`src/rtl/dispatch_ctrl.sv`:
```
// Dispatch scheduler: buffers one instruction from the IQ and releases it to
// decode once ROB, RS and (for loads/stores) LSQ credits are all available.
//
// state | meaning
// IDLE  | buffer empty, IQ may load it
// HOLD  | buffer valid, waiting for credits or dispatching
// FLUSH | one-cycle recovery after a misprediction flush
module dispatch_ctrl #(
  parameter int ROB_DEPTH = 16,
  parameter int RS_DEPTH  = 16,
  parameter int LSQ_DEPTH = 16
) (
  input  logic        clk,
  input  logic        rst_n,
  input  logic        in_flush,
  input  logic        in_iq_valid,
  input  logic [31:0] in_iq_inst,
  input  logic [31:0] in_iq_pc,
  input  logic        in_iq_pred_taken,
  output logic        out_iq_ready,
  output logic        out_dec_ena,
  output logic [31:0] out_dec_inst,
  output logic [31:0] out_dec_pc,
  output logic        out_dec_pred_taken,
  input  logic        in_rob_free,
  input  logic        in_rs_free,
  input  logic        in_lsq_free,
  output logic [31:0] out_stall_cycles,
  output logic        out_credit_err
);

  localparam int ROB_W = $clog2(ROB_DEPTH + 1);
  localparam int RS_W  = $clog2(RS_DEPTH + 1);
  localparam int LSQ_W = $clog2(LSQ_DEPTH + 1);
  localparam logic [ROB_W-1:0] ROB_MAX = ROB_W'(ROB_DEPTH);
  localparam logic [RS_W-1:0]  RS_MAX  = RS_W'(RS_DEPTH);
  localparam logic [LSQ_W-1:0] LSQ_MAX = LSQ_W'(LSQ_DEPTH);

  typedef enum logic [1:0] {IDLE, HOLD, FLUSH} state_t;

  state_t           state;
  logic [31:0]      buf_inst;
  logic [31:0]      buf_pc;
  logic             buf_pred;
  logic [ROB_W-1:0] rob_cnt;
  logic [RS_W-1:0]  rs_cnt;
  logic [LSQ_W-1:0] lsq_cnt;

  logic mem, disp, accept, quiet, lsq_use;
  logic rob_ovf, rs_ovf, lsq_ovf;

  assign mem     = (buf_inst[6:0] == 7'b0000011) || (buf_inst[6:0] == 7'b0100011);
  assign disp    = (state == HOLD) && !in_flush && (rob_cnt != '0) && (rs_cnt != '0)
                   && (!mem || (lsq_cnt != '0));
  assign out_iq_ready = !in_flush && ((state == IDLE) || disp);
  assign accept  = in_iq_valid && out_iq_ready;
  assign out_dec_ena  = disp;
  assign lsq_use = disp && mem;

  // Frees are dropped while credits are being restored by a flush.
  assign quiet   = in_flush || (state == FLUSH);
  assign rob_ovf = in_rob_free && !disp && (rob_cnt == ROB_MAX);
  assign rs_ovf  = in_rs_free && !disp && (rs_cnt == RS_MAX);
  assign lsq_ovf = in_lsq_free && !lsq_use && (lsq_cnt == LSQ_MAX);

  assign out_dec_inst       = buf_inst;
  assign out_dec_pc         = buf_pc;
  assign out_dec_pred_taken = buf_pred;

  always_ff @(posedge clk or negedge rst_n) begin
    if (!rst_n) begin
      state    <= IDLE;
      buf_inst <= '0;
      buf_pc   <= '0;
      buf_pred <= 1'b0;
    end else begin
      if (accept) begin
        buf_inst <= in_iq_inst;
        buf_pc   <= in_iq_pc;
        buf_pred <= in_iq_pred_taken;
      end
      if (in_flush) begin
        state <= FLUSH;
      end else begin
        unique case (state)
          IDLE:    state <= accept ? HOLD : IDLE;
          HOLD:    state <= (disp && !accept) ? IDLE : HOLD;
          FLUSH:   state <= IDLE;
          default: state <= IDLE;
        endcase
      end
    end
  end

  always_ff @(posedge clk or negedge rst_n) begin
    if (!rst_n) begin
      rob_cnt <= ROB_MAX;
      rs_cnt  <= RS_MAX;
      lsq_cnt <= LSQ_MAX;
    end else if (quiet) begin
      rob_cnt <= ROB_MAX;
      rs_cnt  <= RS_MAX;
      lsq_cnt <= LSQ_MAX;
    end else begin
      if (!rob_ovf) rob_cnt <= rob_cnt - ROB_W'(disp) + ROB_W'(in_rob_free);
      if (!rs_ovf)  rs_cnt  <= rs_cnt - RS_W'(disp) + RS_W'(in_rs_free);
      if (!lsq_ovf) lsq_cnt <= lsq_cnt - LSQ_W'(lsq_use) + LSQ_W'(in_lsq_free);
    end
  end

  always_ff @(posedge clk or negedge rst_n) begin
    if (!rst_n) begin
      out_stall_cycles <= '0;
      out_credit_err   <= 1'b0;
    end else begin
      if ((state == HOLD) && !disp && !in_flush) out_stall_cycles <= out_stall_cycles + 32'd1;
      if (!quiet && (rob_ovf || rs_ovf || lsq_ovf)) out_credit_err <= 1'b1;
    end
  end

endmodule

```
`config.mk`:
```
export PLATFORM = asap7
export DESIGN_NAME = dispatch_ctrl
export DESIGN_NICKNAME = d
export VERILOG_FILES = /design/src/rtl/dispatch_ctrl.sv
export SDC_FILE = /design/constraint.sdc
export NUM_CORES = 1
export LEC_CHECK = 0
export BUFFER_PORTS_ARGS = -buffer_cell BUFx2_ASAP7_75t_R
export CAP_MARGIN = 20
export CORE_ASPECT_RATIO = 1.1
export CORE_MARGIN = 1.2
export CORE_UTILIZATION = 40
export CORNER = WC
export CTS_BUF_LIST = BUFx2_ASAP7_75t_R BUFx4_ASAP7_75t_R BUFx8_ASAP7_75t_R
export CTS_CLUSTER_DIAMETER = 10
export DETAILED_ROUTE_END_ITERATION = 10
export PLACE_DENSITY = 0.73
export SLEW_MARGIN = 15
export SYNTH_ARGS = -nofsm -noshare
export SYNTH_HDL_FRONTEND = slang
export SYNTH_SLANG_ARGS = --single-unit
```
`constraint.sdc`:
```
# times in ps, capacitances in fF
create_clock -name clk -period 580 [get_ports clk]
set_clock_uncertainty 10 [all_clocks]
set_input_delay 58 -clock clk [delete_from_list [all_inputs] [get_ports clk]]
set_output_delay 58 -clock clk [all_outputs]
set_load 0.5 [all_outputs]
```
`asap7_excerpts/config.mk`:
```
# Some lines of asap7/config.mk
# A value set with ?= is a default, which the design's own settings replace.
export DONT_USE_CELLS          = *x1p*_ASAP7* *xp*_ASAP7*
export DONT_USE_CELLS          += SDF* ICG*
export PLACE_DENSITY ?= 0.60
export MIN_ROUTING_LAYER       ?= M2
export MIN_CLK_ROUTING_LAYER   ?= M4
export MAX_ROUTING_LAYER       ?= M7
```
`asap7_excerpts/tech.lef`:
```
# Some lines of asap7/lef/asap7_tech_1x_201209.lef
LAYER M1
  TYPE ROUTING ;
  DIRECTION VERTICAL ;
  PITCH 0.036 ;
  WIDTH 0.018 ;
END M1
LAYER M2
  TYPE ROUTING ;
  DIRECTION HORIZONTAL ;
  WIDTH 0.018 ;
  PITCH 0.045 0.036 ;
END M2
LAYER M3
  TYPE ROUTING ;
  DIRECTION VERTICAL ;
  PITCH 0.036 ;
  WIDTH 0.018 ;
END M3
LAYER M4
  TYPE ROUTING ;
  DIRECTION HORIZONTAL ;
  PITCH 0.048 ;
  WIDTH 0.024 ;
END M4
LAYER M5
  TYPE ROUTING ;
  DIRECTION VERTICAL ;
  PITCH 0.048 ;
  WIDTH 0.024 ;
END M5
LAYER M6
  TYPE ROUTING ;
  DIRECTION HORIZONTAL ;
  PITCH 0.064 ;
  WIDTH 0.032 ;
END M6
LAYER M7
  TYPE ROUTING ;
  DIRECTION VERTICAL ;
  PITCH 0.064 ;
  WIDTH 0.032 ;
  TYPE ROUTING ;
  DIRECTION VERTICAL ;
END M7
# Some lines of asap7/lef/asap7sc7p5t_28_R_1x_220121a.lef
SITE asap7sc7p5t
  CLASS CORE ;
  SIZE 0.054 BY 0.270 ;
END asap7sc7p5t
```
`asap7_excerpts/setRC.tcl`:
```
# Some lines of asap7/setRC.tcl
# kohm/um and fF/um, for estimates until the routed wires are extracted.
set_layer_rc -layer M2 -resistance 4.62311E-02 -capacitance 1.84542E-01
set_layer_rc -layer M3 -resistance 3.63251E-02 -capacitance 1.53955E-01
set_layer_rc -layer M4 -resistance 2.03083E-02 -capacitance 1.89434E-01
set_layer_rc -layer M5 -resistance 1.93005E-02 -capacitance 1.71593E-01
set_layer_rc -layer M6 -resistance 1.18619E-02 -capacitance 1.76146E-01
set_layer_rc -layer M7 -resistance 1.25311E-02 -capacitance 1.47030E-01
set_wire_rc -signal -resistance 3.23151E-02 -capacitance 1.73323E-01
set_wire_rc -clock -resistance 5.13971E-02 -capacitance 1.44549E-01
```
`asap7_excerpts/cells.lib`:
```
/* An excerpt, not the whole library; the values are those that the flow read. Cells: for some kinds
   of gate, the type with the most total area after synthesis of the first run. It also covers part
   of the worst setup path after layout of the first run. Delay tables are given for some arcs of
   that path, cut to the rows and columns near its slews and loads. Where several tables fit an
   arc's edges, the slowest sets its delay; tables that set no delay on this path are left out. The
   other tables are samples, cut to their first index points. Units and nominal conditions, the same
   in each file, are given once. Everything else is left out. */
/* asap7/lib/NLDM/asap7sc7p5t_AO_RVT_SS_nldm_211120.lib.gz */
library (asap7sc7p5t_AO_RVT_SS_nldm_211120) {
  delay_model : table_lookup;
  capacitive_load_unit (1,ff);
  leakage_power_unit : "1pW";
  time_unit : "1ps";
  voltage_unit : "1V";
  nom_temperature : 100;
  nom_voltage : 0.63;
  operating_conditions (PVT_0P63V_100C) {
    process : 1;
    temperature : 100;
    voltage : 0.63;
  }
  lu_table_template (delay_template_7x7_x1) {
    variable_1 : input_net_transition;
    variable_2 : total_output_net_capacitance;
  }
  cell (AO21x1_ASAP7_75t_R) {
    area : 0.08748;
    leakage_power () {
      value : 1595.57;
    }
    pin (Y) {
      direction : output;
      function : "(A1 * A2) + (B)";
      timing () {
        related_pin : "A2";
        timing_sense : positive_unate;
        timing_type : combinational;
        cell_fall (delay_template_7x7_x1) {
          index_1 ("10, 20, 40");
          index_2 ("0.72, 1.44");
          values ( \
            "29.8134, 34.3991", \
            "32.7014, 37.2763", \
            "38.4522, 42.9665" \
          );
        }
      }
    }
    pin (A1) {
      direction : input;
      capacitance : 0.514506;
    }
    pin (A2) {
      direction : input;
      capacitance : 0.528252;
    }
    pin (B) {
      direction : input;
      capacitance : 0.529141;
    }
  }
}
/* asap7/lib/NLDM/asap7sc7p5t_SEQ_RVT_SS_nldm_220123.lib */
library (asap7sc7p5t_SEQ_RVT_SS_nldm_220123) {
  power_lut_template (passive_power_template_7x1) {
    variable_1 : input_transition_time;
  }
  cell (DFFASRHQNx1_ASAP7_75t_R) {
    area : 0.37908;
    leakage_power () {
      value : 4004.39;
    }
    pin (QN) {
      direction : output;
      function : "IQN";
    }
    pin (CLK) {
      direction : input;
      capacitance : 0.433982;
      internal_power () {
        when : "(!D * !RESETN * !SETN * !QN)";
        rise_power (passive_power_template_7x1) {
          index_1 ("5, 10, 20");
          values ( \
            "0.212268, 0.210696, 0.208206" \
          );
        }
      }
    }
    pin (D) {
      direction : input;
      capacitance : 0.527811;
    }
    pin (RESETN) {
      direction : input;
      capacitance : 0.704025;
    }
    pin (SETN) {
      direction : input;
      capacitance : 1.02641;
    }
    ff (IQN,IQNN) {
      clear : "!SETN";
      clocked_on : "CLK";
      next_state : "!D";
      preset : "!RESETN";
    }
  }
}
/* asap7/lib/NLDM/asap7sc7p5t_SIMPLE_RVT_SS_nldm_211120.lib.gz */
library (asap7sc7p5t_SIMPLE_RVT_SS_nldm_211120) {
  lu_table_template (delay_template_7x7_x1) {
    variable_1 : input_net_transition;
    variable_2 : total_output_net_capacitance;
  }
  power_lut_template (power_template_7x7_x1) {
    variable_1 : input_transition_time;
    variable_2 : total_output_net_capacitance;
  }
  cell (AND5x2_ASAP7_75t_R) {
    area : 0.2916;
    pin (Y) {
      direction : output;
      function : "(A * B * C * D * E)";
      timing () {
        related_pin : "E";
        timing_sense : positive_unate;
        timing_type : combinational;
        cell_fall (delay_template_7x7_x1) {
          index_1 ("40, 80, 160");
          index_2 ("5.76, 11.52");
          values ( \
            "66.7315, 81.8753", \
            "80.6855, 95.8884", \
            "103.632, 119.037" \
          );
        }
      }
    }
    pin (A) {
      direction : input;
      capacitance : 0.930814;
    }
    pin (B) {
      direction : input;
      capacitance : 0.885103;
    }
    pin (C) {
      direction : input;
      capacitance : 0.912315;
    }
    pin (D) {
      direction : input;
      capacitance : 0.881985;
    }
    pin (E) {
      direction : input;
      capacitance : 0.86807;
    }
  }
  cell (NOR2x1_ASAP7_75t_R) {
    area : 0.08748;
    leakage_power () {
      value : 1352.53;
    }
    pin (Y) {
      direction : output;
      function : "(!A * !B)";
      timing () {
        related_pin : "B";
        timing_sense : negative_unate;
        timing_type : combinational;
        cell_fall (delay_template_7x7_x1) {
          index_1 ("20, 40, 80");
          index_2 ("0.72, 1.44");
          values ( \
            "15.4593, 19.281", \
            "20.5977, 25.8017", \
            "27.8939, 35.2207" \
          );
        }
      }
      internal_power () {
        related_pin : "B";
        rise_power (power_template_7x7_x1) {
          index_1 ("5, 10, 20");
          index_2 ("0.72, 1.44");
          values ( \
            "0.179063, 0.181669", \
            "0.174262, 0.177388", \
            "0.170389, 0.172932" \
          );
        }
      }
    }
    pin (A) {
      direction : input;
      capacitance : 0.940205;
    }
    pin (B) {
      direction : input;
      capacitance : 0.955654;
    }
  }
  cell (OR2x2_ASAP7_75t_R) {
    area : 0.08748;
    pin (Y) {
      direction : output;
      function : "(A) + (B)";
      timing () {
        related_pin : "B";
        timing_sense : positive_unate;
        timing_type : combinational;
        cell_fall (delay_template_7x7_x1) {
          index_1 ("10, 20, 40");
          index_2 ("1.44, 2.88");
          values ( \
            "35.9717, 41.1937", \
            "38.7949, 44.0292", \
            "45.0362, 50.2291" \
          );
        }
      }
    }
    pin (A) {
      direction : input;
      capacitance : 0.473034;
    }
    pin (B) {
      direction : input;
      capacitance : 0.486821;
    }
  }
  cell (XNOR2x2_ASAP7_75t_R) {
    area : 0.16038;
    pin (Y) {
      direction : output;
      function : "(A * B) + (!A * !B)";
      timing () {
        related_pin : "A";
        timing_sense : negative_unate;
        timing_type : combinational;
        when : "!B";
        cell_fall (delay_template_7x7_x1) {
          index_1 ("20, 40, 80");
          index_2 ("1.44, 2.88, 5.76");
          values ( \
            "55.9613, 61.532, 70.52", \
            "62.1239, 67.681, 76.6786", \
            "70.9354, 76.5282, 85.5282" \
          );
        }
      }
    }
    pin (A) {
      direction : input;
      capacitance : 0.902191;
    }
    pin (B) {
      direction : input;
      capacitance : 0.858791;
    }
  }
}
```
# After elaboration in Yosys (flattened, before gate mapping)

Cells that the tools add are included.

Logic and storage cells: 69
Input port bits: 72
Register bits: 115

Equality and inequality tests: 10
Reduce and logical (&&, ||, !) cells: 33
Multiplexer cells: 10
Add/sub/neg operators: 7

Operators by type and width:

| cell                                           | number |
|---|---|
| adder 32 x 1 -> 32 bit (second input constant) | 1 |
| two-way mux 5 bit                              | 6 |
| logical AND 1 bit                              | 17 |
| adder 5 x 1 -> 5 bit                           | 3 |
| == test 5 bit (second input constant)          | 3 |
| nonzero test 5 bit                             | 3 |
| subtractor 5 x 1 -> 5 bit                      | 3 |
| == test 7 x 2 -> 1 bit (second input constant) | 1 |
| == test 7 x 6 -> 1 bit (second input constant) | 1 |
| zero test 1 bit                                | 6 |
| logical OR 1 bit                               | 6 |
| != test 2 bit (second input constant)          | 3 |
| == test 2 x 1 -> 1 bit (second input constant) | 1 |
| == test 2 bit (second input constant)          | 1 |
| zero test 2 bit                                | 1 |
| two-way mux 1 bit                              | 2 |
| two-way mux 2 bit                              | 1 |
| case mux 1 bit (2 select lines)                | 1 |

# Logic depth before layout (Yosys ltp)

Gate-level depths: netlist of the first run.

Depth after elaboration: 13
Gate-level depth with buffers: 14
Mapped depth without buffers: 13

# Least setup slack after synthesis of the first run

Ideal clock, no wire load.

Kind: register -> register
Start point: register rs_cnt[1]
End point: register lsq_cnt[4]
Required time: 558.0 ps
Clock period less this slack: 647.8 ps
Arrival time: 625.8 ps
Path slack: -67.8 ps
Stages on the path, launching flop included: 14
Path through: DFFASRHQNx1 AND4x2 AO22x1 OR3x1 BUFx6f INVx4 AND3x1 OR3x1 FAx1 INVx1 OR4x1 OA21x2 OR3x1 AO21x1

Longest elaborated chain between the ends: 8

RTL lines:

| item                                                         | line    | text |
|---|---|---|
| start: declaration                                           | 46      | `logic [RS_W-1:0] rs_cnt;` |
| start signal: assignment                                     | 106     | `if (!rs_ovf) rs_cnt <= rs_cnt - RS_W'(disp) + RS_W'(in_rs_free);` |
| nonzero test 5 bit *                                         | 53      | `assign disp = (state == HOLD) && !in_flush && (rob_cnt != '0) && (rs_cnt != '0)` |
| logical AND 1 bit *                                          | 53      |  |
| logical AND 1 bit *                                          | 54      | `&& (!mem \|\| (lsq_cnt != '0));` |
| named net out_dec_ena                                        | 21      | `output logic out_dec_ena,` |
| logical AND 1 bit *                                          | 58      | `assign lsq_use = disp && mem;` |
| subtractor 5 x 1 -> 5 bit or zero test 1 bit (tied branches) | 107, 64 |  |
| adder 5 x 1 -> 5 bit or logical AND 1 bit (tied branches)    | 107, 64 |  |
| two-way mux 5 bit or logical AND 1 bit (tied branches)       | 107, 64 |  |
| two-way mux 5 bit or != test 2 bit (tied branches)           | -       |  |
| end signal: assignment                                       | 107     | `if (!lsq_ovf) lsq_cnt <= lsq_cnt - LSQ_W'(lsq_use) + LSQ_W'(in_lsq_free);` |
| end: declaration                                             | 47      | `logic [LSQ_W-1:0] lsq_cnt;` |

Mark *: on every way through the listed nets, which the timed path passes. The rest lies on a longest branch. The select of a mux whose other input is x is not followed.
A chain may end at the register's enable or synchronous reset.

# Final worst setup path of the first run

Start point: register lsq_cnt[4]
End point: register rob_cnt[4]

Longest elaborated chain between the ends: 7

RTL lines:

| item                                                         | line    | text |
|---|---|---|
| nonzero test 5 bit *                                         | 54      |  |
| logical OR 1 bit *                                           | 54      |  |
| logical AND 1 bit *                                          | 54      |  |
| subtractor 5 x 1 -> 5 bit or zero test 1 bit (tied branches) | 105, 62 |  |
| adder 5 x 1 -> 5 bit or logical AND 1 bit (tied branches)    | 105, 62 |  |
| two-way mux 5 bit or logical AND 1 bit (tied branches)       | 105, 62 |  |
| two-way mux 5 bit or != test 2 bit (tied branches)           | -       |  |
| end signal: assignment                                       | 105     | `if (!rob_ovf) rob_cnt <= rob_cnt - ROB_W'(disp) + ROB_W'(in_rob_free);` |
| end: declaration                                             | 45      | `logic [ROB_W-1:0] rob_cnt;` |

Every way passes the cells marked *; elsewhere a longest branch is shown, timed or not. The select of a mux whose other input is x is not followed.

# Cells and area after synthesis of the first run, for the excerpt's cell types

Instances and area:

| cell             | number | area (um^2) |
|---|---|---|
| DFFASRHQNx1      | 115    | 43.594 |
| NOR2x1           | 78     | 6.823 |
| AO21x1           | 77     | 6.736 |
| XNOR2x2          | 30     | 4.811 |
| OR2x2            | 7      | 0.612 |
| AND5x2           | 1      | 0.292 |
| other types (32) | 256    | 19.391 |
| all cells        | 564    | 82.260 |

# Cell delays on the worst setup path of the routed design of the first run

With extracted wires. A load is pins plus wire; the timer also models wire resistance, so a delay can differ from the table's value at that load.

Kind: register -> register
Clock arrival at the launching flip-flop: 111.3 ps

Arc by arc:

| cell        | timing arc | edges        | wire delay to the input (ps) | input transition (ps) | fanout | output load (fF) | cell delay (ps) |
|---|---|---|---|---|---|---|---|
| DFFASRHQNx1 | CLK -> QN  | rise -> fall | 0.0                          | 22.3                  | 2      | 1.61             | 97.7 |
| AND5x2      | E -> Y     | fall -> fall | 0.1                          | 46.6                  | 2      | 1.22             | 57.1 |
| AND3x1      | C -> Y     | fall -> fall | 0.1                          | 15.7                  | 2      | 1.54             | 30.5 |
| OR3x1       | A -> Y     | fall -> fall | 0.2                          | 20.9                  | 3      | 3.38             | 60.6 |
| INVx4       | A -> Y     | fall -> rise | 0.2                          | 46.0                  | 7      | 5.43             | 26.3 |
| XNOR2x2     | A -> Y     | rise -> fall | 0.6                          | 32.1                  | 2      | 2.62             | 64.2 |
| NAND2x2     | B -> Y     | fall -> rise | 0.2                          | 25.1                  | 1      | 1.89             | 20.7 |
| FAx1        | B -> CON   | rise -> fall | 0.1                          | 28.1                  | 3      | 2.01             | 41.6 |
| INVx1       | A -> Y     | fall -> rise | 0.1                          | 56.9                  | 1      | 0.60             | 21.6 |
| AND4x1      | C -> Y     | rise -> rise | 0.0                          | 25.1                  | 2      | 1.61             | 54.7 |
| NOR2x1      | B -> Y     | rise -> fall | 0.1                          | 35.4                  | 1      | 0.61             | 18.6 |
| AO21x1      | B -> Y     | fall -> fall | 0.1                          | 18.9                  | 1      | 0.52             | 33.3 |
| OR2x2       | B -> Y     | fall -> fall | 0.0                          | 13.4                  | 1      | 0.66             | 34.1 |
| AO21x1      | A2 -> Y    | fall -> fall | 0.1                          | 13.5                  | 1      | 0.68             | 30.6 |

Arrival time: 704.8 ps
Required time: 672.2 ps
Path slack: -32.5 ps

==> results of run 1 <==
worst max path at each step:
stage,from,end,depth (start not counted),slack [ps]
2_1_floorplan,rs_cnt[1],lsq_cnt[4],12,-58
5_1_grt,lsq_cnt[4],rob_cnt[4],13,-47
6_report,lsq_cnt[4],rob_cnt[4],13,-33
3_3_place_gp,lsq_cnt[2],rs_cnt[4],12,-20
3_5_place_dp,lsq_cnt[2],rs_cnt[4],12,-30
4_1_cts,lsq_cnt[3],lsq_cnt[4],12,-29
layer usage:
metal | share of wire [%] | vias up | wire, um | GRT usage, %
M2 | 34 | 3569 | 672 | 17.2
M4 | 9.2 | 130 | 181 | 3.27
M1 | - | 2599 | - | -
M5 | 5.1 | 2 | 101 | 2.92
M6 | 0 | 0 | 0 | 0
M3 | 51 | 403 | 1010 | 18.6
M7 | 0 | - | 0 | 0
cells by family after synthesis:
family / after synthesis / share of synthesized area (%)
AND/OR/NAND/NOR: 169 / 19.2
buffers and inverters: 141 / 8.40
flip-flops: 115 / 53.0
AO/OA/AOI/OAI: 100 / 11.6
XOR/XNOR: 35 / 6.91
adder cells (fa/ha/maj): 3 / 0.744
other: 1 / 0.0532
power by group:
part / switching, mW / internal [mW] / leakage (nW)
clock: 0.0779 / 0.0878 / 74.0
combinational: 0.0495 / 0.0659 / 846
sequential: 0.0160 / 0.172 / 269
total: 0.143 / 0.325 / 1190
layout by cell type (no fill, tap or decap), drive strengths merged, types with 2 or more instances in the layout:
| cell | Yosys | final |
|---|---|---|
| AND2 | 13 | 13 |
| AND3 | 11 | 11 |
| AND4 | 7 | 7 |
| AO21 | 78 | 78 |
| BUF | 17 | 384 |
| DFFASRHQN | 115 | 115 |
| FA | 3 | 3 |
| INV | 124 | 137 |
| NAND2 | 8 | 8 |
| NAND3 | 2 | 2 |
| NOR2 | 78 | 78 |
| OA21 | 10 | 10 |
| OAI21 | 5 | 5 |
| OR2 | 8 | 8 |
| OR3 | 19 | 19 |
| OR4 | 16 | 16 |
| OR5 | 5 | 5 |
| TIEHI | 1 | 115 |
| XNOR2 | 35 | 35 |
worst reg2reg max path: cells and delay by family (launching register included):
kind	cells	stage delay, ps
AOI/OAI and AO/OA	2	64
xor gates and xnor gates	1	65
adders and majority gates	1	42
buffers and inverters	2	48
DFF	1	98
and+or+nand+nor	7	277
per-stage QoR:
step	instance area, um^2	util (%)	setup TNS, ps	setup WS (ps)	total power [mW]
6_report	120	59.5	-139	-32.5	0.470
3_3_place_gp	106	52.4	-62.3	-19.9	0.292
5_1_grt	120	59.5	-216	-46.9	0.487
4_1_cts	120	59.4	-129	-28.8	0.472
2_1_floorplan	87.3	-	-201	-58.2	0.247
3_5_place_dp	106	52.4	-103	-29.9	0.293
registers in the layout (all words and copies together) (netlist names):
signal / count
lsq_cnt: 5
out_stall_cycles: 32
out_credit_err: 1
out_dec_inst: 32
rs_cnt: 5
out_dec_pc: 32
rob_cnt: 5
state: 2
out_dec_pred_taken: 1
cell type report:
type	count	area share, %
Sequential cell	115	36.2
Tie cell	115	4.18
Inverter	124	4.54
Multi-Input combinational cell	307	26.4
Tap cell	110	2.67
Timing Repair Buffer	366	22.5
Clock inverter	13	0.873
Clock buffer	18	2.56
what timing repair did:
item	in CTS	in global routing
endpoints found under the setup margin	6	6
gates resized for setup	1	1
hold buffers	138	0
pin swaps	6	5
endpoints found under the hold margin	131	0
setup buffers	0	3
==> metrics.log, run 1 <==
INFO  metric netlist_top_cells_area = DFFASRHQNx1_ASAP7_75t_R (53%), NOR2x1_ASAP7_75t_R (8.3%), AO21x1_ASAP7_75t_R (8.2%)
INFO  metric worst_ir_drop_vdd = 1.46 mV
INFO  metric multi_input_comb_area = about 32 um^2
INFO  metric total_wirelength = 1.97 mm
INFO  metric status = finished, violations left
INFO  metric initial_util = between 40% and 50%
INFO  metric grt_first_pass_wirelength = 3.14 mm
INFO  metric timing.reg2reg.worst_path_depth = 13
INFO  metric drt-initial-drc-count = 98
INFO  metric most_instantiated_flip_flop_cell_in_the_synthesis_netlist = DFFASRHQNx1_ASAP7_75t_R
INFO  metric htree_num_levels = 4
INFO  metric drive_gt1_share = 44.9%
INFO  metric cts_buffer_depth = 2
INFO  metric tightest_slew = 190 ps
INFO  metric via_count = 6703
INFO  metric async_reset_ff_share = between 90% and 100%
INFO  metric timing.slew.headroom = between 40% and 50%
INFO  metric synth.cell_area = 82.3 um^2
INFO  metric route.antenna.remaining_nets = 0
INFO  metric critPathMostFrequentCell = AO21x1_ASAP7_75t_R
INFO  metric yosys_warnings = 1
INFO  metric clock_latency = 113 ps
INFO  metric final.fill_count = approximately 1100
INFO  metric syn_area_per_cell = 0.146 um^2
INFO  metric worst_path_largest_cell_delay = 98 ps
INFO  metric floorplan.die.height = 17.4 um
INFO  metric post_synth_num_cell_types = 38
INFO  metric detailed_place_hpwl = about 1.4 mm
INFO  metric cts-buffers-inserted = 17
INFO  metric placed_instances = 996
INFO  metric worst_path_max_delay_cell = DFFASRHQNx1_ASAP7_75t_R
INFO  metric p_leak = roughly 1200 nW
INFO  metric detail_route.drc_violations = 0
INFO  metric design.portCount = around 170
INFO  metric timing.final.ws_setup = -32.5 ps
INFO  metric core_region_area = 202 um^2
INFO  metric worstHoldPathType = input pin to register
INFO  metric fp.dieW = 16.1 um
INFO  metric timing.hold.worst_endpoint = rs_cnt[3]
INFO  metric fp.dieArea = 280 um^2
INFO  metric timing.rr.start = lsq_cnt[4]
INFO  metric post_synth_most_frequent_cells = INVx1_ASAP7_75t_R (123), DFFASRHQNx1_ASAP7_75t_R (115), NOR2x1_ASAP7_75t_R (78), AO21x1_ASAP7_75t_R (77), XNOR2x2_ASAP7_75t_R (30)
INFO  metric global_route_total_overflow = 0
INFO  metric rows = between 50 and 60
INFO  metric rsz0062_at_grt = yes
INFO  metric crit_buf_inv = 2
INFO  metric timing.critical_path.arrival = 705 ps
INFO  metric io_port_bufs = 171
INFO  metric routed_via_density = between 5 and 6
INFO  metric route.detailed.wl_per_inst = 1.68 um
INFO  metric slew_violations = 0
INFO  metric cellPowerDensity = 3910 nW/um^2
INFO  metric area.sequential = between 40 and 50 um^2
INFO  metric dr.pass1.iters = 4
INFO  metric timing.setup.critical_path_class = register to register
INFO  metric final_nets = 1121
INFO  metric timing.reg2reg.setup_slack = -33 ps
INFO  metric finalWeightedCongestion = 0.557
INFO  metric violations = setup timing
INFO  metric timing.hold.worst.start = in_rs_free
INFO  metric final-setup-viol-count = 6
INFO  metric antenna_cells_inserted = 0
INFO  metric first_global_vias = 6600
INFO  metric cts_tree = built
INFO  metric fin_crit = 613 ps
INFO  metric grt_usage = 8.62%
INFO  metric fin_crit_sh = 106%
INFO  metric cts.clk_slew.worst_paths = 25 ps
INFO  metric max_freq = 1.63 GHz
INFO  metric nature_of_the_critical_path_endpoint = register
INFO  metric path_delay_family = simple AND/OR/NAND/NOR gates
INFO  metric synth_largest_area_cell = DFFASRHQNx1_ASAP7_75t_R
INFO  metric post-synth-top-area-fraction = between 50 and 60%
INFO  metric timing.hold.ws = 9.86 ps
INFO  metric grt_max_degree = 42
INFO  metric crit_path_start_kind = register
INFO  metric synth_cells = 564
INFO  metric final_cells = 1168
INFO  metric synth_seq_cells = 115
INFO  metric finalHoldViolCount = 0
INFO  metric most_instantiated_library_cell_after_synthesis = INVx1_ASAP7_75t_R
INFO  metric cts_root_buf = BUFx4_ASAP7_75t_R
INFO  metric timing.critical_path.fanout_max = 7
INFO  metric layout-area-overhead-vs-synth = 46.2%
INFO  metric cp.required = 672 ps
INFO  metric crit_chain = AND5x2 -> AND3x1 -> OR3x1 -> INVx4 -> XNOR2x2 -> NAND2x2 -> FAx1 -> INVx1 -> AND4x1 -> NOR2x1 -> AO21x1 -> OR2x2 -> AO21x1
INFO  metric numClockSinks = roughly 120
INFO  metric hold-path-cell-count = 4
INFO  metric max_cap_violations = 0
INFO  metric ys_seq_area_share = a little over half
INFO  metric reg2reg_to = rob_cnt[4]
No activity file was read; power rests on OpenSTA's default activity.
==> run 2: changes to the inputs <==
--- a/config.mk
+++ b/config.mk
@@ -19,3 +19,4 @@
 export SYNTH_ARGS = -nofsm -noshare
 export SYNTH_HDL_FRONTEND = slang
 export SYNTH_SLANG_ARGS = --single-unit
+export TNS_END_PERCENT = 10
==> metrics.log, run 2 (synthesis gave the netlist of run 1 again) <==
INFO  metric layout-area-overhead-vs-synth = 46.6%
INFO  metric detailed_place_hpwl = 1.37 mm (-1.6%)
INFO  metric pwr-share-seq = 39.8% (-0.2 points)
INFO  metric fin_crit_sh = 106% (about the same)
INFO  metric cts.clk_slew.worst_paths = 23 ps (-2 ps)
INFO  metric final_common_cell = BUFx2_ASAP7_75t_R
INFO  metric comb_power_share = 24.4% (-0.3 points)
INFO  metric route.antenna.remaining_nets = 0 (unchanged)
INFO  metric fp.dieW = 16.1 um (unchanged)
INFO  metric numClockSinks = 115 (unchanged)
INFO  metric cts_tree = built
INFO  metric max_cap_violations = 0 (unchanged)
INFO  metric timing.slew.headroom = 39.9% (-0.84 points)
INFO  metric rows = 55 (unchanged)
INFO  metric worstHoldPathType = input pin to asynchronous set/reset pin
INFO  metric power.share.switching = 28.9% (-1.6 points)
INFO  metric cts_buffer_depth = 2 (unchanged)
INFO  metric clock_latency = 114 ps (about the same)
INFO  metric crit_path_start_kind = register
INFO  metric p_leak = 1200 nW (+0.84%)
INFO  metric core_region_area = 202 um^2 (unchanged)
INFO  metric grt_first_pass_wirelength = 3.06 mm (-2.4%)
INFO  metric grt_max_degree = 51 (+21%)
INFO  metric cts-buffers-inserted = 17 (unchanged)
INFO  metric tightest_slew = 192 ps (+2.68 ps)
INFO  metric placedInstanceArea = 106 um^2 (+0.19%)
INFO  metric drt-initial-drc-count = 138 (+41%)
INFO  metric dr.pass1.iters = 2 (-2)
INFO  metric timing.critical_path.fanout_max = 6 (-1)
INFO  metric final-setup-viol-count = 6 (unchanged)
INFO  metric global_route_total_overflow = 0 (unchanged)
INFO  metric slew_violations = 0 (unchanged)
INFO  metric timing.critical_path.arrival = 705 ps (about the same)
INFO  metric clockPowerShare = 35.8% (+0.5 points)
INFO  metric detail_route.drc_violations = 0 (unchanged)
INFO  metric nature_of_the_critical_path_endpoint = register
INFO  metric fp.dieArea = 280 um^2 (unchanged)
INFO  metric final_cells = 1170 (+0.17%)
INFO  metric rsz0062_at_grt = yes
INFO  metric initial_util = 40.7% (unchanged)
INFO  metric drive_gt1_share = 45.0% (+0.10 points)
INFO  metric timing.hold.ws = 4.42 ps (-5.43 ps)
INFO  metric design.portCount = 172 (unchanged)
INFO  metric finalWeightedCongestion = 0.545 (-2.1%)
INFO  metric timing.setup.critical_path_class = register to register
INFO  metric timing.final.ws_setup = -32.9 ps (-0.419 ps)
INFO  metric worst_ir_drop_vdd = 1.79 mV (+23%)
INFO  metric placed_instances = 998 (+0.20%)
INFO  metric finalInstanceArea = 121 um^2 (+0.27%)
INFO  metric route.detailed.wl_per_inst = 1.62 um (-3.5%)
INFO  metric finalHoldViolCount = 0 (unchanged)
INFO  metric cellPowerDensity = 3920 nW/um^2 (+0.34%)
INFO  metric floorplan.die.height = 17.4 um (unchanged)
INFO  metric routed_via_density = 5.68 (-1.1%)
INFO  metric total_power = 0.473 mW (+0.61%)
INFO  metric io_port_bufs = 171 (unchanged)
INFO  metric status = finished, violations left
INFO  metric cts_root_buf = BUFx4_ASAP7_75t_R
INFO  metric cp.required = 672 ps (about the same)
INFO  metric fin_setup_tns = -144 ps (-5.37 ps)
INFO  metric power_report.internal_total = 0.335 mW (+3.0%)
INFO  metric htree_num_levels = 4 (unchanged)
INFO  metric final_nets = 1122 (+0.089%)
INFO  metric antenna_cells_inserted = 0 (unchanged)
INFO  metric grt_usage = 8.45% (-0.16 points)
INFO  metric layout_common_cells = BUFx2_ASAP7_75t_R (360), INVx1_ASAP7_75t_R (123), DFFASRHQNx1_ASAP7_75t_R (115), TIEHIx1_ASAP7_75t_R (115), NOR2x1_ASAP7_75t_R (78)
INFO  metric p_switching = 0.137 mW (-4.8%)
INFO  metric max_freq = 1.63 GHz (about the same)
INFO  metric fin_crit = 613 ps (+0.419 ps)
INFO  metric first_global_vias = 6544 (-0.85%)
INFO  metric violations = setup timing
INFO  metric total_wirelength = 1.90 mm (-3.3%)
INFO  metric via_count = 6643 (-0.90%)
==> run 2: cell types whose count changed in the layout (fill, tap and decap cells not counted) <==
cell / delta
INVx3_ASAP7_75t_R: -5
INVx4_ASAP7_75t_R: -1
INVx2_ASAP7_75t_R: +3
BUFx8_ASAP7_75t_R: +2
BUFx2_ASAP7_75t_R: +3
BUFx6f_ASAP7_75t_R: +1
INVx6_ASAP7_75t_R: -1
==> run 2: power by group through the flow <==
| stage | logic, mW | clock network, mW | registers, mW |
|---|---|---|---|
| global placement | 0.102 | 0 | 0.191 |
| CTS | 0.115 | 0.171 | 0.188 |
| finish | 0.115 | 0.169 | 0.188 |
| detailed placement | 0.102 | 0 | 0.191 |
| floorplan | 0.0569 | 0 | 0.190 |
| global route | 0.123 | 0.178 | 0.190 |
==> run 2: worst max-delay path, stage by stage, from the launching register on <==
cell and delay (ps):
DFFASRHQNx1_ASAP7_75t_R 90, AND5x2_ASAP7_75t_R 65, AND3x1_ASAP7_75t_R 44, OR3x1_ASAP7_75t_R 48, INVx4_ASAP7_75t_R 24, AND3x2_ASAP7_75t_R 34, OR3x1_ASAP7_75t_R 49, FAx1_ASAP7_75t_R 44
INVx1_ASAP7_75t_R 29, OR4x1_ASAP7_75t_R 55, OA21x2_ASAP7_75t_R 32, OR3x1_ASAP7_75t_R 45, AO21x1_ASAP7_75t_R 32
==> run 2: cell type report <==
| class | count | area [um^2] |
|---|---|---|
| Sequential cell | 115 | 43.6 |
| Multi-Input combinational cell | 307 | 31.8 |
| Inverter | 124 | 5.47 |
| Tap cell | 110 | 3.21 |
| Tie cell | 115 | 5.03 |
| Clock buffer | 23 | 3.65 |
| Timing Repair Buffer | 367 | 27.2 |
| Fill cell | 1019 | 81.5 |
| Clock inverter | 9 | 0.656 |
==> run 2: routing by layer <==
layer | GRT usage [%] | routed length (um) | vias to the layer above
M6 | 0 | 0 | 0
M4 | 3.48 | 191 | 123
M3 | 18.0 | 952 | 423
M2 | 16.8 | 648 | 3496
M7 | 0 | 0 | -
M5 | 3.00 | 107 | 0
M1 | - | - | 2601
==> run 2: path summary, 6_finish.rpt <==
| kind | from | endpoint | slack, ps | depth (start not counted) |
|---|---|---|---|---|
| worst max-delay path | lsq_cnt[2] | lsq_cnt[4] | -33 | 12 |
| worst min-delay path | rst_n | out_dec_pc[6] | 4 | 3 |
| worst max register to register | lsq_cnt[2] | lsq_cnt[4] | -33 | 12 |
| worst min register to register | out_stall_cycles[23] | out_stall_cycles[23] | 100 | 2 |
| max in group asynchronous | rst_n | out_stall_cycles[13] | 402 | 4 |
| min in group clk | in_rs_free | rs_cnt[3] | 9 | 4 |
==> run 2: per-stage QoR <==
step / utilization, % / setup slack [ps]
after global placement: 52.5 / -27.6
after detailed placement: 52.5 / -35.7
after global routing: 59.7 / -51.1
after floorplan: - / -58.2
after CTS: 59.6 / -37.6
final: 59.7 / -32.9
==> run 2: repair_timing <==
item	CTS	global route
hold buffers	137	0
pin swaps	7	3
endpoints found under the hold margin	132	0
setup buffers	2	1
setup endpoints to repair	6	6
resized for setup	2	1
==> run 3: changes to the inputs <==
--- a/config.mk
+++ b/config.mk
@@ -15,6 +15,7 @@
 export CTS_CLUSTER_DIAMETER = 10
 export DETAILED_ROUTE_END_ITERATION = 10
 export PLACE_DENSITY = 0.73
+export RECOVER_POWER = 25
 export SLEW_MARGIN = 15
 export SYNTH_ARGS = -nofsm -noshare
 export SYNTH_HDL_FRONTEND = slang
==> metrics.log, run 3 (synthesis gave the netlist of run 1 again) <==
INFO  metric core_region_area = 202 um^2 (unchanged)
INFO  metric final.fill_count = 1021 (+0.20%)
INFO  metric antenna_cells_inserted = 0 (unchanged)
INFO  metric numClockSinks = 115 (unchanged)
INFO  metric clock_latency = 114 ps (about the same)
INFO  metric max_cap_violations = 0 (unchanged)
INFO  metric fp.dieArea = 280 um^2 (unchanged)
INFO  metric p_switching = 0.137 mW (about the same)
INFO  metric slew_violations = 51 (+51)
INFO  metric clockPowerShare = 35.8% (about the same)
INFO  metric routed_via_density = 5.68 (about the same)
INFO  metric grt_usage = 8.45% (unchanged)
INFO  metric via_count = 6645 (+0.030%)
INFO  metric violations = slew limit, setup timing
INFO  metric power_report.internal_total = 0.335 mW (about the same)
INFO  metric p_leak = 1200 nW (about the same)
INFO  metric crit_path_start_kind = register
INFO  metric timing.slew.headroom = -20.0% (-60 points)
INFO  metric cp.required = 672 ps (about the same)
INFO  metric route.detailed.wl_per_inst = 1.63 um (+0.16%)
INFO  metric final_common_cell = BUFx2_ASAP7_75t_R
INFO  metric fin_crit_sh = 106% (unchanged)
INFO  metric cts_buffer_depth = 2 (unchanged)
INFO  metric total_wirelength = 1.90 mm (+0.16%)
INFO  metric multi_input_comb_area = 31.8 um^2 (unchanged)
INFO  metric fp.dieW = 16.1 um (unchanged)
INFO  metric design.portCount = 172 (unchanged)
INFO  metric cts-buffers-inserted = 17 (unchanged)
INFO  metric initial_util = 40.7% (unchanged)
INFO  metric timing.setup.critical_path_class = register to register
INFO  metric finalWeightedCongestion = 0.545 (unchanged)
INFO  metric grt_first_pass_wirelength = 3.06 mm (unchanged)
INFO  metric rsz0062_at_grt = yes
INFO  metric first_global_vias = 6544 (unchanged)
INFO  metric finalHoldViolCount = 0 (unchanged)
INFO  metric total_power = 0.473 mW (about the same)
INFO  metric timing.final.ws_setup = -32.9 ps (unchanged)
INFO  metric worst_ir_drop_vdd = 1.79 mV (about the same)
INFO  metric dr.pass1.iters = 2 (unchanged)
INFO  metric worstHoldPathType = input pin to register
INFO  metric timing.critical_path.arrival = 705 ps (about the same)
INFO  metric layout-area-overhead-vs-synth = 46.6% (about the same)
INFO  metric timing.reg2reg.setup_slack = -33 ps (about the same)
INFO  metric fin_setup_tns = -144 ps (unchanged)
INFO  metric cts.clk_slew.worst_paths = 22 ps (about the same)
INFO  metric floorplan.die.height = 17.4 um (unchanged)
INFO  metric layout_common_cells = BUFx2_ASAP7_75t_R (361), INVx1_ASAP7_75t_R (123), DFFASRHQNx1_ASAP7_75t_R (115), TIEHIx1_ASAP7_75t_R (115), NOR2x1_ASAP7_75t_R (78)
INFO  metric io_port_bufs = 171 (unchanged)
INFO  metric timing.critical_path.fanout_max = 6 (unchanged)
INFO  metric fin_crit = 613 ps (unchanged)
INFO  metric power.share.switching = 28.9% (about the same)
INFO  metric timing.reg2reg.worst_path_depth = 12 (unchanged)
INFO  metric global_route_total_overflow = 0 (unchanged)
INFO  metric cts_tree = built
INFO  metric nature_of_the_critical_path_endpoint = register
INFO  metric rows = 55 (unchanged)
INFO  metric max_freq = 1.63 GHz (unchanged)
INFO  metric detailed_place_hpwl = 1.37 mm (unchanged)
INFO  metric pwr-share-seq = 39.8% (about the same)
INFO  metric status = finished, violations left
INFO  metric tightest_slew = 384 ps (+191 ps)
INFO  metric cellPowerDensity = 3920 nW/um^2 (about the same)
INFO  metric comb_power_share = 24.4% (about the same)
INFO  metric drive_gt1_share = 45.0% (unchanged)
INFO  metric route.antenna.remaining_nets = 0 (unchanged)
INFO  metric cts_root_buf = BUFx4_ASAP7_75t_R
INFO  metric area.sequential = 43.6 um^2 (unchanged)
INFO  metric drt-initial-drc-count = 138 (unchanged)
INFO  metric hold-path-cell-count = 4
INFO  metric final_nets = 1122 (unchanged)
INFO  metric detail_route.drc_violations = 0 (unchanged)
INFO  metric grt_max_degree = 51 (unchanged)
INFO  metric htree_num_levels = 4 (unchanged)
INFO  metric final-setup-viol-count = 6 (unchanged)
-- run 3: cell types whose count changed in the layout (fill, tap and decap cells not counted) --
cell               before  now
BUFx2_ASAP7_75t_R     360  361
BUFx5_ASAP7_75t_R       3    2
-- run 3: power by group through the flow --
| stage | registers, mW | clock network, mW | logic (mW) |
|---|---|---|---|
| global route | 0.190 | 0.178 | 0.123 |
| CTS | 0.188 | 0.171 | 0.115 |
| finish | 0.188 | 0.169 | 0.115 |
| global placement | 0.191 | 0 | 0.102 |
| detailed placement | 0.191 | 0 | 0.102 |
| floorplan | 0.190 | 0 | 0.0569 |
-- run 3: final timing paths --
check,start,end
worst max-delay path,lsq_cnt[2],lsq_cnt[4]
worst min-delay path,in_rs_free,rs_cnt[3]
worst max register to register,lsq_cnt[2],lsq_cnt[4]
worst min register to register,out_stall_cycles[23],out_stall_cycles[23]
max in group asynchronous,rst_n,out_stall_cycles[13]
min in group asynchronous,rst_n,out_dec_pc[6]
-- run 3: layout make-up --
| type | instances | area share (%) |
|---|---|---|
| Tie cell | 115 | 4.17 |
| Timing Repair Buffer | 367 | 22.5 |
| Inverter | 124 | 4.53 |
| Clock buffer | 23 | 3.02 |
| Sequential cell | 115 | 36.2 |
| Multi-Input combinational cell | 307 | 26.4 |
| Clock inverter | 9 | 0.544 |
| Tap cell | 110 | 2.66 |
-- run 3: routing by layer --
layer  vias up  global-route usage [%]  routed length [um]
M1        2601                       -                   -
M2        3497                    16.8                 650
M3         424                    18.0                 954
M4         123                    3.48                 191
M5           0                    3.00                 107
M6           0                       0                   0
M7           -                       0                   0
-- run 3: through the flow --
stage	std cells	utilization (%)	cell area [um^2]	hold WS, ps	worst slack (ps)
floorplan	678	-	87.3	5.16	-58.2
global placement	998	52.5	106	84.1	-27.6
detailed placement	998	52.5	106	84.5	-35.7
CTS	1169	59.6	121	6.85	-37.6
global route	1170	59.7	121	2.66	-51.1
finish	1170	59.7	121	8.84	-32.9
-- run 3: repair_timing --
action / CTS / global route
pin swaps: 7 / 3
setup buffers: 2 / 1
endpoints found under the setup margin: 6 / 6
hold endpoints to repair: 132 / 0
gates resized for setup: 2 / 1
hold buffers: 137 / 0
-- run 3: critical path, stage by stage, from the launching register on --
cell	delay, ps
DFFASRHQNx1_ASAP7_75t_R	90
AND5x2_ASAP7_75t_R	65
AND3x1_ASAP7_75t_R	44
OR3x1_ASAP7_75t_R	48
INVx4_ASAP7_75t_R	24
AND3x2_ASAP7_75t_R	34
OR3x1_ASAP7_75t_R	49
FAx1_ASAP7_75t_R	44
INVx1_ASAP7_75t_R	29
OR4x1_ASAP7_75t_R	55
OA21x2_ASAP7_75t_R	32
OR3x1_ASAP7_75t_R	45
AO21x1_ASAP7_75t_R	32
